$ cat src/rtl/rc4_pkg.sv
// rc4_pkg - shared types and constants for the RC4 decrypt stage.
//   state_e     : PRGA FSM state encoding
//   MSG_LEN_DEF : default message length in bytes
//   CHAR_*      : accepted plaintext range (lower-case letters and space)
package rc4_pkg;

    typedef enum logic [3:0] {
        S_IDLE,
        S_RD_SI,
        S_WAIT_SI,
        S_RD_SJ,
        S_WAIT_SJ,
        S_WR_SI,
        S_WR_SJ,
        S_RD_F,
        S_WAIT_F,
        S_WR_DEC,
        S_DONE
    } state_e;

    localparam int         MSG_LEN_DEF = 32;
    localparam logic [7:0] CHAR_LO     = 8'h61;
    localparam logic [7:0] CHAR_HI     = 8'h7A;
    localparam logic [7:0] CHAR_SP     = 8'h20;

endpackage

$ cat src/rtl/rc4_prga_decrypt_if.sv
// rc4_prga_decrypt_if - router client port of the decrypt stage.
//   state_start/finish/fail : run handshake
//   decrypt_mem_handler     : router ownership request
//   address/data/wen/q_data : S memory port (registered-address read)
//   rom_address/rom_q       : encrypted message ROM
//   dec_address/dec_data/dec_wen : decrypted message RAM
// master = decrypt FSM, slave = router/memories.
interface rc4_prga_decrypt_if #(
    parameter int MSG_AW = 5
);
    logic              state_start;
    logic              finish;
    logic              fail;
    logic              decrypt_mem_handler;
    logic [7:0]        address;
    logic [7:0]        data;
    logic              wen;
    logic [7:0]        q_data;
    logic [MSG_AW-1:0] rom_address;
    logic [7:0]        rom_q;
    logic [MSG_AW-1:0] dec_address;
    logic [7:0]        dec_data;
    logic              dec_wen;

    modport master (
        input  state_start, q_data, rom_q,
        output finish, fail, decrypt_mem_handler, address, data, wen,
               rom_address, dec_address, dec_data, dec_wen
    );

    modport slave (
        output state_start, q_data, rom_q,
        input  finish, fail, decrypt_mem_handler, address, data, wen,
               rom_address, dec_address, dec_data, dec_wen
    );
endinterface

$ cat src/rtl/rc4_char_check.sv
// rc4_char_check - combinational plaintext filter.
//   byte_i  : candidate plaintext byte
//   valid_o : 1 for 'a'..'z' or space
module rc4_char_check
    import rc4_pkg::*;
(
    input  logic [7:0] byte_i,
    output logic       valid_o
);
    assign valid_o = ((byte_i >= CHAR_LO) && (byte_i <= CHAR_HI)) ||
                     (byte_i == CHAR_SP);
endmodule

$ cat src/rtl/rc4_prga_decrypt.sv
// rc4_prga_decrypt - RC4 PRGA + XOR decrypt stage.
// Walks the key-scheduled S array, produces one keystream byte per 9
// cycles, XORs it with the encrypted ROM and writes plaintext to RAM.
//   clk, reset_n : clock, synchronous active-low reset
//   bus          : rc4_prga_decrypt_if master (handshake + memory ports)
// Optional feature macro PRGA_VALID_CHECK_EN: abort with fail=1 on the
// first plaintext byte outside 'a'..'z'/space (that byte is still written).
module rc4_prga_decrypt
    import rc4_pkg::*;
#(
    parameter int MSG_LEN = MSG_LEN_DEF,
    parameter int MSG_AW  = 5
) (
    input  logic clk,
    input  logic reset_n,
    rc4_prga_decrypt_if.master bus
);
    localparam logic [MSG_AW:0] K_LAST = (MSG_AW+1)'(MSG_LEN - 1);

    state_e          state_q, state_d;
    logic [7:0]      i_q, i_d, j_q, j_d;
    logic [7:0]      si_q, si_d, sj_q, sj_d;
    logic [7:0]      f_q, f_d, m_q, m_d;     // keystream byte, ROM byte
    logic [MSG_AW:0] k_q, k_d;
    logic [7:0]      pt;

    assign pt = f_q ^ m_q;

`ifdef PRGA_VALID_CHECK_EN
    logic fail_q, fail_d, pt_ok;

    rc4_char_check u_chk (.byte_i(pt), .valid_o(pt_ok));

    always_ff @(posedge clk) begin
        if (!reset_n) fail_q <= 1'b0;
        else          fail_q <= fail_d;
    end
`endif

    always_ff @(posedge clk) begin
        if (!reset_n) begin
            state_q <= S_IDLE;
            i_q     <= '0;
            j_q     <= '0;
            si_q    <= '0;
            sj_q    <= '0;
            f_q     <= '0;
            m_q     <= '0;
            k_q     <= '0;
        end else begin
            state_q <= state_d;
            i_q     <= i_d;
            j_q     <= j_d;
            si_q    <= si_d;
            sj_q    <= sj_d;
            f_q     <= f_d;
            m_q     <= m_d;
            k_q     <= k_d;
        end
    end

    always_comb begin
        state_d = state_q;
        i_d     = i_q;
        j_d     = j_q;
        si_d    = si_q;
        sj_d    = sj_q;
        f_d     = f_q;
        m_d     = m_q;
        k_d     = k_q;
`ifdef PRGA_VALID_CHECK_EN
        fail_d  = fail_q;
`endif
        bus.finish              = 1'b0;
        bus.fail                = 1'b0;
        bus.decrypt_mem_handler = (state_q != S_IDLE);
        bus.address             = '0;
        bus.data                = '0;
        bus.wen                 = 1'b0;
        bus.rom_address         = '0;
        bus.dec_address         = '0;
        bus.dec_data            = '0;
        bus.dec_wen             = 1'b0;

        unique case (state_q)
            S_IDLE: begin
                if (bus.state_start) begin
                    i_d     = '0;
                    j_d     = '0;
                    k_d     = '0;
`ifdef PRGA_VALID_CHECK_EN
                    fail_d  = 1'b0;
`endif
                    state_d = S_RD_SI;
                end
            end
            S_RD_SI: begin
                bus.address = i_q + 8'd1;
                i_d         = i_q + 8'd1;
                state_d     = S_WAIT_SI;
            end
            S_WAIT_SI: begin
                si_d    = bus.q_data;
                state_d = S_RD_SJ;
            end
            S_RD_SJ: begin
                bus.address = j_q + si_q;
                j_d         = j_q + si_q;
                state_d     = S_WAIT_SJ;
            end
            S_WAIT_SJ: begin
                sj_d    = bus.q_data;
                state_d = S_WR_SI;
            end
            // Swap; when i==j both writes carry the same value, so no
            // ordering hazard exists.
            S_WR_SI: begin
                bus.address = i_q;
                bus.data    = sj_q;
                bus.wen     = 1'b1;
                state_d     = S_WR_SJ;
            end
            S_WR_SJ: begin
                bus.address = j_q;
                bus.data    = si_q;
                bus.wen     = 1'b1;
                state_d     = S_RD_F;
            end
            S_RD_F: begin
                bus.address     = si_q + sj_q;
                bus.rom_address = k_q[MSG_AW-1:0];
                state_d         = S_WAIT_F;
            end
            S_WAIT_F: begin
                f_d     = bus.q_data;
                m_d     = bus.rom_q;
                state_d = S_WR_DEC;
            end
            S_WR_DEC: begin
                bus.dec_address = k_q[MSG_AW-1:0];
                bus.dec_data    = pt;
                bus.dec_wen     = 1'b1;
                k_d             = k_q + 1'b1;
                state_d         = (k_q == K_LAST) ? S_DONE : S_RD_SI;
`ifdef PRGA_VALID_CHECK_EN
                if (!pt_ok) begin
                    fail_d  = 1'b1;
                    state_d = S_DONE;
                end
`endif
            end
            S_DONE: begin
                bus.finish = 1'b1;
`ifdef PRGA_VALID_CHECK_EN
                bus.fail   = fail_q;
`endif
                state_d    = S_IDLE;
            end
            default: state_d = S_IDLE;
        endcase
    end
endmodule
$ cat src/flat_wrapper.sv
// flat-port wrapper written by rule: the top's interface ports become plain ports
module rc4_prga_decrypt_flat import rc4_pkg::*;
#(
    parameter int MSG_LEN = MSG_LEN_DEF,
    parameter int MSG_AW  = 5
)
  (clk, reset_n, bus_state_start, bus_q_data, bus_rom_q, bus_finish, bus_fail, bus_decrypt_mem_handler, bus_address, bus_data, bus_wen, bus_rom_address, bus_dec_address, bus_dec_data, bus_dec_wen);
  rc4_prga_decrypt_if #(.MSG_AW(MSG_AW)) bus_i ();
  input  logic clk;
  input  logic reset_n;
  input wire logic [$bits(bus_i.state_start)-1:0] bus_state_start;
  input wire logic [$bits(bus_i.q_data)-1:0] bus_q_data;
  input wire logic [$bits(bus_i.rom_q)-1:0] bus_rom_q;
  output wire logic [$bits(bus_i.finish)-1:0] bus_finish;
  output wire logic [$bits(bus_i.fail)-1:0] bus_fail;
  output wire logic [$bits(bus_i.decrypt_mem_handler)-1:0] bus_decrypt_mem_handler;
  output wire logic [$bits(bus_i.address)-1:0] bus_address;
  output wire logic [$bits(bus_i.data)-1:0] bus_data;
  output wire logic [$bits(bus_i.wen)-1:0] bus_wen;
  output wire logic [$bits(bus_i.rom_address)-1:0] bus_rom_address;
  output wire logic [$bits(bus_i.dec_address)-1:0] bus_dec_address;
  output wire logic [$bits(bus_i.dec_data)-1:0] bus_dec_data;
  output wire logic [$bits(bus_i.dec_wen)-1:0] bus_dec_wen;
  assign bus_i.state_start = bus_state_start;
  assign bus_i.q_data = bus_q_data;
  assign bus_i.rom_q = bus_rom_q;
  assign bus_finish = bus_i.finish;
  assign bus_fail = bus_i.fail;
  assign bus_decrypt_mem_handler = bus_i.decrypt_mem_handler;
  assign bus_address = bus_i.address;
  assign bus_data = bus_i.data;
  assign bus_wen = bus_i.wen;
  assign bus_rom_address = bus_i.rom_address;
  assign bus_dec_address = bus_i.dec_address;
  assign bus_dec_data = bus_i.dec_data;
  assign bus_dec_wen = bus_i.dec_wen;
  rc4_prga_decrypt #(.MSG_LEN(MSG_LEN), .MSG_AW(MSG_AW)) u_core (.clk(clk), .reset_n(reset_n), .bus(bus_i));
endmodule
$ cat config.mk
export PLATFORM = asap7
export DESIGN_NAME = rc4_prga_decrypt_flat
export DESIGN_NICKNAME = d
export VERILOG_FILES = /design/src/rtl/rc4_pkg.sv /design/src/rtl/rc4_prga_decrypt_if.sv /design/src/rtl/rc4_char_check.sv /design/src/rtl/rc4_prga_decrypt.sv /design/src/flat_wrapper.sv
export SDC_FILE = /design/constraint.sdc
export NUM_CORES = 1
export LEC_CHECK = 0
export BUFFER_PORTS_ARGS = -buffer_cell BUFx3_ASAP7_75t_R
export CELL_PAD_IN_SITES_DETAIL_PLACEMENT = 1
export CELL_PAD_IN_SITES_GLOBAL_PLACEMENT = 1
export CORE_ASPECT_RATIO = 1.2
export CORE_MARGIN = 2
export CORE_UTILIZATION = 30
export CORNER = WC
export CTS_BUF_LIST = BUFx8_ASAP7_75t_R BUFx16f_ASAP7_75t_R
export DETAILED_ROUTE_END_ITERATION = 8
export GPL_TIMING_DRIVEN = 0
export PLACE_DENSITY_LB_ADDON = 0.15
export RECOVER_POWER = 50
export SLEW_MARGIN = 0
export SYNTH_ARGS = -nofsm -noshare
export SYNTH_HDL_FRONTEND = slang
export SYNTH_SLANG_ARGS = --single-unit
$ cat constraint.sdc
# times in ps, capacitances in fF
create_clock -name clk -period 955 [get_ports clk]
set_clock_uncertainty 10 [all_clocks]
set_input_delay 47.75 -clock clk [delete_from_list [all_inputs] [get_ports clk]]
set_output_delay 47.75 -clock clk [all_outputs]
set_load 0.5 [all_outputs]
==> impl_metrics.ini, run 1 <==
[route]
routed_wl_mm = 1.51
drtPass1Iterations = 2
drt_iter0_drc = 97
wl_per_cell_um = 2.30
vias_per_cell = 6.63
vias = 4341
drc = 0
ant_nets = 0

[timing]
max-slew-margin-rel_pct = 46.6
hold_viol_final = 0
maxSlewViolCount = 0
finalCritPeriodShare_pct = 73.7
rsz0062_at_grt = false
finalCriticalPeriod_ps = 703
tns_ps = 0
setup_viol = 0
worst_pin_slew_ps = 171
clock.fmax_mhz = 1420
whs_ps = 28.1
finalWorstSetupSlack_ps = 252

[synthesis]
ys.warnings.count = 1
synth_compound_area_share_pct = 24.5
synthCells = 476
synthesis.nets = 498
synth_top_cells_by_area = DFFHQNx1 29%, NAND2x1 7.8%, BUFx2 7.6%
synth_comb_area_leader = compound AO/OA/AOI/OAI gates
synthAdderAreaFrac_pct = 2.63
synth-simple-area-share_pct = 23.1
post-synth-top-count-cell = BUFx2
synth_common_cells = 61 x BUFx2, 58 x DFFHQNx1, 52 x NAND2x1
ys_ff_latch = 58
netlist.area_leader.share_pct = 29.0
syn_avg_cell_area_um2 = 0.122
synthesis.area_um2 = 58.3
yosysUniqueCellTypes = 36
synth-main-ff-cell = DFFHQNx1
synth-xor-area-share_pct = 9.13
yosysSeqAreaShare_pct = 29.0
async_flop_share_pct = 0
synth.largest_area_cell = DFFHQNx1

[clock_network]
postCtsSetupBuffers = 0
cts_sinks = 58
cts_tree = built
htreeDepth = 3
numCtsBuffers = 9
clkTransAtPathRegs_ps = 22
cts_buffer_depth = 2
root_buffer = BUFx8
insertion_delay_ps = 76
holdBufCountCts = 0
ctsResizeCount = 0

[die]
die_x_um = 16.7
dieArea_um2 = 322
die_h_um = 19.3
ios = 58
num_rows = 55
core_area_um2 = 188
start_util_pct = 31.1

[placed_design]
place_ws_ps = 338
gp_congestion = 0.540
port_buffers = 55
place_hpwl_mm = 1.18

[power_and_ir_drop]
power_density_mw_per_mm2 = 2010
ir_drop_v = 0.000764
p_leak_nw = 1060

[flow_run]
maxCapViolations = 0

[critical_path]
max_stage_delay_ps = 73
cp_cell_sequence = BUFx2 -> OR2x2 -> FAx1 -> FAx1 -> MAJx2 -> MAJx2 -> AO21x1 -> OA21x2 -> XNOR2x2 -> AO211x2 -> BUFx3
critPathCaptureType = output port
critical_path.top_delay_family = adder cells
cp.arrival_ps = 646
worst-path-max-fanout = 8
cp_slowest_cell = DFFHQNx1
worstPathRequired_ps = 897
criticalPathCategory = flip-flop to output port
start_kind = flip-flop
crit_buf_inv = 2

[global_routing]
grt_pass1_vias = 4270
grt.overflow.total = 0
grt_max_degree = 11
grt_pass1_wl_mm = 2.33
track_usage_pct = 5.77

[layout]
syn_to_final_growth_pct = 17.3
nFillCells = 1123
ff_latch_area_um2 = 16.9
nets = 564
layout-drive-gt1-share_pct = 51.4
multi_input_area_um2 = 34.6
n_antenna_cell = 0

[status]
outcome = finished, final reports clean

[worst_hold_path]
hold_path_class = input pin to flip-flop
kinds of logic after synthesis:
| logic type | after synthesis |
|---|---|
| compound gates | 121 |
| simple gates | 151 |
| buf+inv | 102 |
| other cells | 1 |
| xor+xnor | 33 |
| fa+ha+maj | 10 |
| flops | 58 |
flip-flops by register name (all words and copies together) (netlist names):
name	cells
u_core.j_q	8
u_core.k_q	6
u_core.f_q	8
u_core.si_q	8
u_core.m_q	8
u_core.sj_q	8
u_core.state_q	4
u_core.i_q	8
per-stage QoR:
| step | total power, mW | instance area, um2 | instances | utilization (%) |
|---|---|---|---|---|
| after floorplan | 0.0806 | 58.3 | 476 | - |
| after global placement | 0.0859 | 66.3 | 641 | 35.3 |
| after detailed placement | 0.0859 | 66.3 | 641 | 35.3 |
| after CTS | 0.138 | 68.4 | 655 | 36.5 |
| after global routing | 0.141 | 68.3 | 655 | 36.4 |
| final | 0.137 | 68.3 | 655 | 36.4 |
where the power goes:
group | total (mW) | internal (mW) | leakage, nW | switching [mW]
logic | 0.0231 | 0.0109 | 871 | 0.0113
registers | 0.0607 | 0.0588 | 147 | 0.00168
clock network | 0.0534 | 0.0312 | 38.8 | 0.0222
worst min-delay path: cells and delay by family:
family / cells / cell delay [ps]
buffers and inverters: 1 / 23
AOI/OAI and AO/OA: 2 / 64
cells in the final DEF, fill, tap and decap left out, types with 2 or more instances in the layout:
| master | count |
|---|---|
| AND2x2 | 22 |
| AND3x1 | 21 |
| AO21x1 | 12 |
| AO221x1 | 7 |
| AO222x2 | 2 |
| AO22x1 | 3 |
| AO32x1 | 8 |
| AOI21x1 | 9 |
| BUFx2 | 65 |
| BUFx3 | 57 |
| BUFx8 | 11 |
| DFFHQNx1 | 58 |
| FAx1 | 3 |
| INVx1 | 32 |
| INVx2 | 3 |
| MAJx2 | 7 |
| NAND2x1 | 52 |
| NOR2x1 | 30 |
| OA211x2 | 37 |
| OA21x2 | 29 |
| OA222x2 | 2 |
| OAI21x1 | 2 |
| OAI22x1 | 8 |
| OR2x2 | 8 |
| OR3x1 | 9 |
| OR4x1 | 5 |
| OR5x1 | 2 |
| XNOR2x1 | 2 |
| XNOR2x2 | 24 |
| XOR2x2 | 7 |
worst paths after layout:
path / start / end / slack [ps] / depth (start not counted)
min: bus_state_start / u_core.state_q[1] / 28 / 3
max reg2reg: u_core.si_q[1] / u_core.j_q[5] / 459 / 7
min reg2reg: u_core.i_q[5] / u_core.i_q[5] / 115 / 2
max: u_core.si_q[0] / bus_address[7] / 252 / 11
layout make-up:
| cell class | instances | area share [%] |
|---|---|---|
| buffer | 69 | 7.62 |
| clock buffer | 11 | 2.82 |
| clock inverter | 3 | 0.277 |
| inverter | 33 | 2.13 |
| multi-input combinational | 315 | 50.7 |
| sequential | 58 | 24.7 |
| tap | 110 | 4.69 |
| tie | 1 | 0.0640 |
| timing repair buffer | 55 | 7.00 |
per-layer routing:
metal	routed length, um	GRT usage [%]	vias up
M7	0	0	-
M6	0	0	0
M5	35	1.41	0
M4	102	2.23	40
M3	745	11.7	179
M2	626	12.6	2407
M1	-	-	1715
No activity file was read; power rests on OpenSTA's default activity.
==> run 2, diff against run 1 <==
--- a/config.mk
+++ b/config.mk
@@ -5,6 +5,7 @@
 export SDC_FILE = /design/constraint.sdc
 export NUM_CORES = 1
 export LEC_CHECK = 0
+export ABC_AREA = 1
 export BUFFER_PORTS_ARGS = -buffer_cell BUFx3_ASAP7_75t_R
 export CELL_PAD_IN_SITES_DETAIL_PLACEMENT = 1
 export CELL_PAD_IN_SITES_GLOBAL_PLACEMENT = 1
==> constraint.sdc (replaced) <==
# times in ps, capacitances in fF
create_clock -name clk -period 730 [get_ports clk]
set_clock_uncertainty 10 [all_clocks]
set_input_delay 36.5 -clock clk [delete_from_list [all_inputs] [get_ports clk]]
set_output_delay 36.5 -clock clk [all_outputs]
set_load 0.5 [all_outputs]
==> run 2 against run 1 <==
Compared with the run above:
- worst hold slack lost 22 ps
- critical endpoint is now bus_address[3]
- non-clock buffer count shrank 23
- cell area grew 3.9%
- die area grew 4.2%
==> impl_metrics.ini, run 2 <==
[route]
drt_iter0_drc = 48
routed_wl_mm = 1.43
dr_wl_m3_um = 756
ant_nets = 0
drc = 0
drtPass1Iterations = 2
m2_length_um = 556
wl_per_cell_um = 2.06
vias = 4163
wl_m4_um = 71
vias_per_cell = 6.01

[die]
die_h_um = 19.7
start_util_pct = 30.8
die_x_um = 17.1
ios = 58
core_area_um2 = 199
dieArea_um2 = 336
num_rows = 57

[status]
outcome = finished, final reports clean

[synthesis]
post-synth-top-count-cell = DFFHQNx1
ys.warnings.count = 1
yosysSeqAreaShare_pct = 27.5
ys_ff_latch = 58
synth.largest_area_cell = DFFHQNx1
async_flop_share_pct = 0
synthesis.area_um2 = 61.4
synthesis.nets = 528
synth_common_cells = 58 x DFFHQNx1, 56 x NAND2x1, 49 x INVx1
netlist.area_leader.share_pct = 27.5
synth-main-ff-cell = DFFHQNx1
synth_top_cells_by_area = DFFHQNx1 28%, NAND2x1 8.0%, NOR2x1 6.8%
syn_avg_cell_area_um2 = 0.121
synthCells = 506
yosysUniqueCellTypes = 38

[power_and_ir_drop]
ir_drop_v = 0.000768
power_density_mw_per_mm2 = 2620
p_leak_nw = 1090

[global_routing]
grt_max_degree = 11
track_usage_pct = 5.38
grt.overflow.total = 0
grt_pass1_wl_mm = 2.26
grt_pass1_vias = 4298

[timing]
rsz0062_at_grt = false
maxSlewViolCount = 0
finalCriticalPeriod_ps = 634
hold_viol_final = 0
worst_pin_slew_ps = 152
finalWorstSetupSlack_ps = 96.4
setup_viol = 0
finalCritPeriodShare_pct = 86.8
clock.fmax_mhz = 1580
whs_ps = 6.30
max-slew-margin-rel_pct = 52.6
tns_ps = 0

[placed_design]
place_ws_ps = 179
gp_congestion = 0.540
dpl.cell_count = 676
port_buffers = 56
dpl-instance-area_um2 = 69.6
place_hpwl_mm = 1.18

[critical_path]
worst-path-max-fanout = 5
max_stage_delay_ps = 112
cp_cell_sequence = INVx1 -> NAND2x1 -> FAx1 -> FAx1 -> INVx1 -> AOI21x1 -> OA21x2 -> OR4x1 -> BUFx3
cp_slowest_cell = DFFHQNx1
critPathCaptureType = output port
start_kind = flip-flop
worstPathRequired_ps = 684
criticalPathCategory = flip-flop to output port
cp.arrival_ps = 587
critical_path.top_delay_family = adder cells
crit_buf_inv = 3

[clock_network]
cts_sinks = 58
ctsResizeCount = 0
htreeDepth = 3
insertion_delay_ps = 76
numCtsBuffers = 9
cts_buffer_depth = 2
clkTransAtPathRegs_ps = 22
cts_tree = built
root_buffer = BUFx8

[worst_hold_path]
hold_path_class = input pin to flip-flop

[layout]
layout_common_cells = 63 x BUFx3, 59 x NAND2x1, 58 x DFFHQNx1
design_area_um2 = 71.0
nFillCells = 1253
fin_cells = 693
syn_to_final_growth_pct = 15.6
n_antenna_cell = 0
final_common_cell = BUFx3
layout-drive-gt1-share_pct = 39.6
nets = 596

[flow_run]
maxCapViolations = 0
## run 2: cell count changes after synthesis, sizes merged, moves of 19 or more
cell,change
NOR2,+23
AND2,+24
OA211,-19
AO21,+21
XNOR2,-21
AOI21,+20
BUF,-25
INV,+25
OA21,-21
## run 2: worst reg2reg max path: stages, from the launching register on
cell	delay (ps)
DFFHQNx1	115
NAND2x1	68
INVx4	25
AND3x1	36
BUFx12f	34
INVx5	17
NAND2x2	12
INVx1	53
AO21x1	47
AND2x2	30
## run 2: final cells by class
| cell class | instances | area, um2 | share of cell area, % |
|---|---|---|---|
| Tap cell | 114 | 3.32 | 4.68 |
| Buffer | 44 | 3.97 | 5.59 |
| Clock buffer | 11 | 2.07 | 2.92 |
| Timing Repair Buffer | 57 | 4.94 | 6.96 |
| Tie cell | 1 | 0.0437 | 0.0616 |
| Inverter | 58 | 2.77 | 3.90 |
| Sequential cell | 58 | 16.9 | 23.8 |
| Clock inverter | 5 | 0.306 | 0.431 |
| Multi-Input combinational cell | 345 | 36.7 | 51.6 |
## run 2: path summary, 6_finish.rpt
path / from / end / slack (ps) / cells past startpoint
max: u_core.si_q[0] / bus_address[3] / 96 / 9
min: bus_rom_q[0] / u_core.m_q[0] / 6 / 3
max reg2reg: u_core.state_q[2] / u_core.i_q[6] / 266 / 9
min reg2reg: u_core.k_q[5] / u_core.k_q[5] / 96 / 3
## run 2: cells by family after synthesis
| logic type | Yosys count | synth area share, % |
|---|---|---|
| AO/OA/AOI/OAI | 125 | 22.9 |
| AND/OR/NAND/NOR | 193 | 30.6 |
| flip-flops | 58 | 27.5 |
| adder cells (fa/ha/maj) | 3 | 0.997 |
| XOR/XNOR | 24 | 6.31 |
| buffers and inverters | 102 | 11.7 |
| other | 1 | 0.0712 |
## run 2: per-layer routing
layer  part of all wire [%]  track usage [%]  vias up
M1                        -                -     1734
M2                       39             10.6     2289
M3                       53             11.7       94
M4                      5.0             1.87       46
M5                      3.1             1.70        0
M6                        0                0        0
M7                        0                0        -
## run 2: power breakdown
group	switching [mW]	total, mW	internal, mW
combinational	0.0161	0.0309	0.0139
clock	0.0303	0.0753	0.0450
sequential	0.00240	0.0797	0.0772
total	0.0487	0.186	0.136
## run 2: what timing repair did
item / CTS / global route
setup buffers: 0 / 0
hold buffers: 1 / 0
endpoints found under the hold margin: 2 / 0
## run 2: per-stage QoR
step	power [mW]	utilization (%)
2_1_floorplan	0.108	-
3_3_place_gp	0.115	34.9
3_5_place_dp	0.115	34.9
4_1_cts	0.189	36.1
5_1_grt	0.192	35.6
6_report	0.186	35.6
==> run 3, diff against run 2 <==
==> constraint.sdc (replaced) <==
# times in ps, capacitances in fF
create_clock -name clk -period 730 [get_ports clk]
set_clock_uncertainty 10 [all_clocks]
set_input_delay 73 -clock clk [delete_from_list [all_inputs] [get_ports clk]]
set_output_delay 73 -clock clk [all_outputs]
set_load 0.5 [all_outputs]
==> run 3 against run 2 <==
Compared with the run above:
- cell area fell by 0.41%
- wire length shrank 0.28%
- register-to-register slack got worse by 43 ps
- non-clock buffer count is 1 lower
- largest cell class unchanged
- power fell by 0.48%
- die area stayed put
- worst hold slack improved by 22 ps
- critical endpoint unchanged
- fmax down 5.3%
- worst setup slack worse by 36 ps
- critical path type unchanged
==> impl_metrics.ini, run 3 (synthesis results as in run 2) <==
[critical_path]
worst-path-max-fanout = 5
criticalPathCategory = flip-flop to output port
crit_buf_inv = 3
max_stage_delay_ps = 112
critical_path.top_delay_family = adder cells
worstPathRequired_ps = 647
critPathCaptureType = output port
start_kind = flip-flop
cp_cell_sequence = INVx1 -> NAND2x1 -> FAx1 -> FAx1 -> INVx1 -> AOI21x1 -> OA21x2 -> OR4x1 -> BUFx3
cp_slowest_cell = DFFHQNx1
cp.arrival_ps = 586

[power_and_ir_drop]
ir_drop_v = 0.000766
p_leak_nw = 1080
power_density_mw_per_mm2 = 2620
power_mw = 0.185

[placed_design]
port_buffers = 56
dpl.cell_count = 676
gp_congestion = 0.540
place_hpwl_mm = 1.18

[timing]
finalCriticalPeriod_ps = 669
setup_viol = 0
worst_pin_slew_ps = 152
max-slew-margin-rel_pct = 52.6
whs_ps = 28.6
hold_viol_final = 0
maxSlewViolCount = 0
clock.fmax_mhz = 1490
tns_ps = 0
finalCritPeriodShare_pct = 91.7
rsz0062_at_grt = false

[route]
vias = 4137
routed_wl_mm = 1.43
drt_iter0_drc = 41
drc = 0
drtPass1Iterations = 2
vias_per_cell = 5.98
ant_nets = 0
wl_per_cell_um = 2.06

[layout]
fin_util_pct = 35.5
final_common_cell = BUFx3
layout-drive-gt1-share_pct = 39.3
fin_cells = 692
n_antenna_cell = 0
layout_common_cells = 65 x BUFx3, 59 x NAND2x1, 58 x DFFHQNx1
syn_to_final_growth_pct = 15.1
nets = 595

[clock_network]
htreeDepth = 3
cts_tree = built
cts_buffer_depth = 2
ctsResizeCount = 0
cts_sinks = 58
insertion_delay_ps = 76
postCtsSetupBuffers = 0
numCtsBuffers = 9
holdBufCountCts = 0
clkTransAtPathRegs_ps = 22
root_buffer = BUFx8

[global_routing]
grt_max_degree = 11
grt_pass1_vias = 4292
grt.overflow.total = 0
grt_pass1_wl_mm = 2.26
track_usage_pct = 5.37

[die]
core_area_um2 = 199
num_rows = 57
start_util_pct = 30.8
die_h_um = 19.7
die_x_um = 17.1
ios = 58
dieArea_um2 = 336

[flow_run]
maxCapViolations = 0

[status]
outcome = finished, final reports clean

[worst_hold_path]
hold_path_class = input pin to flip-flop
## run 3: cell count changes in the layout (fill, tap and decap cells not counted)
cell | previous run | this run
BUFx2 | 31 | 29
INVx5 | 1 | 0
INVx1 | 52 | 53
BUFx12f | 1 | 0
BUFx3 | 63 | 65
## run 3: routing by layer
metal  GRT usage, %  vias to the layer above  routed length [um]
M1                -                     1733                   -
M2             10.6                     2262                 551
M3             11.7                       96                 756
M4             1.87                       46                  72
M5             1.70                        0                  45
M6                0                        0                   0
M7                0                        -                   0
## run 3: layout make-up
class	count	area, um2
Inverter	58	2.71
Clock inverter	5	0.306
Fill cell	1256	129
Tie cell	1	0.0437
Clock buffer	11	2.07
Timing Repair Buffer	56	4.90
Sequential cell	58	16.9
Buffer	44	3.78
Multi-Input combinational cell	345	36.7
Tap cell	114	3.32
## run 3: path summary, 6_finish.rpt
path	startpoint	slack, ps	cells after the start	endpoint
max reg2reg	u_core.state_q[2]	223	9	u_core.i_q[6]
min reg2reg	u_core.k_q[5]	96	3	u_core.k_q[5]
min	bus_state_start	29	3	u_core.state_q[1]
max	u_core.si_q[0]	61	9	bus_address[3]
## run 3: worst register-to-register path, delay by kind of cell, from the launching register on
kind	cells	stage delay, ps
flip-flops	1	115
buffers and inverters	4	175
AO/OA/AOI/OAI	1	47
AND/OR/NAND/NOR	4	143
## run 3: metrics by stage
stage	setup slack, ps	instance area [um2]
4_1_cts	54.9	72.0
3_3_place_gp	144	69.6
6_report	60.8	70.7
5_1_grt	25.8	70.7
3_5_place_dp	143	69.6
2_1_floorplan	212	61.4
## run 3: where the power goes
part	leakage (nW)	internal [mW]	switching, mW
Clock	44.0	0.0450	0.0303
Combinational	891	0.0133	0.0157
Sequential	147	0.0772	0.00240
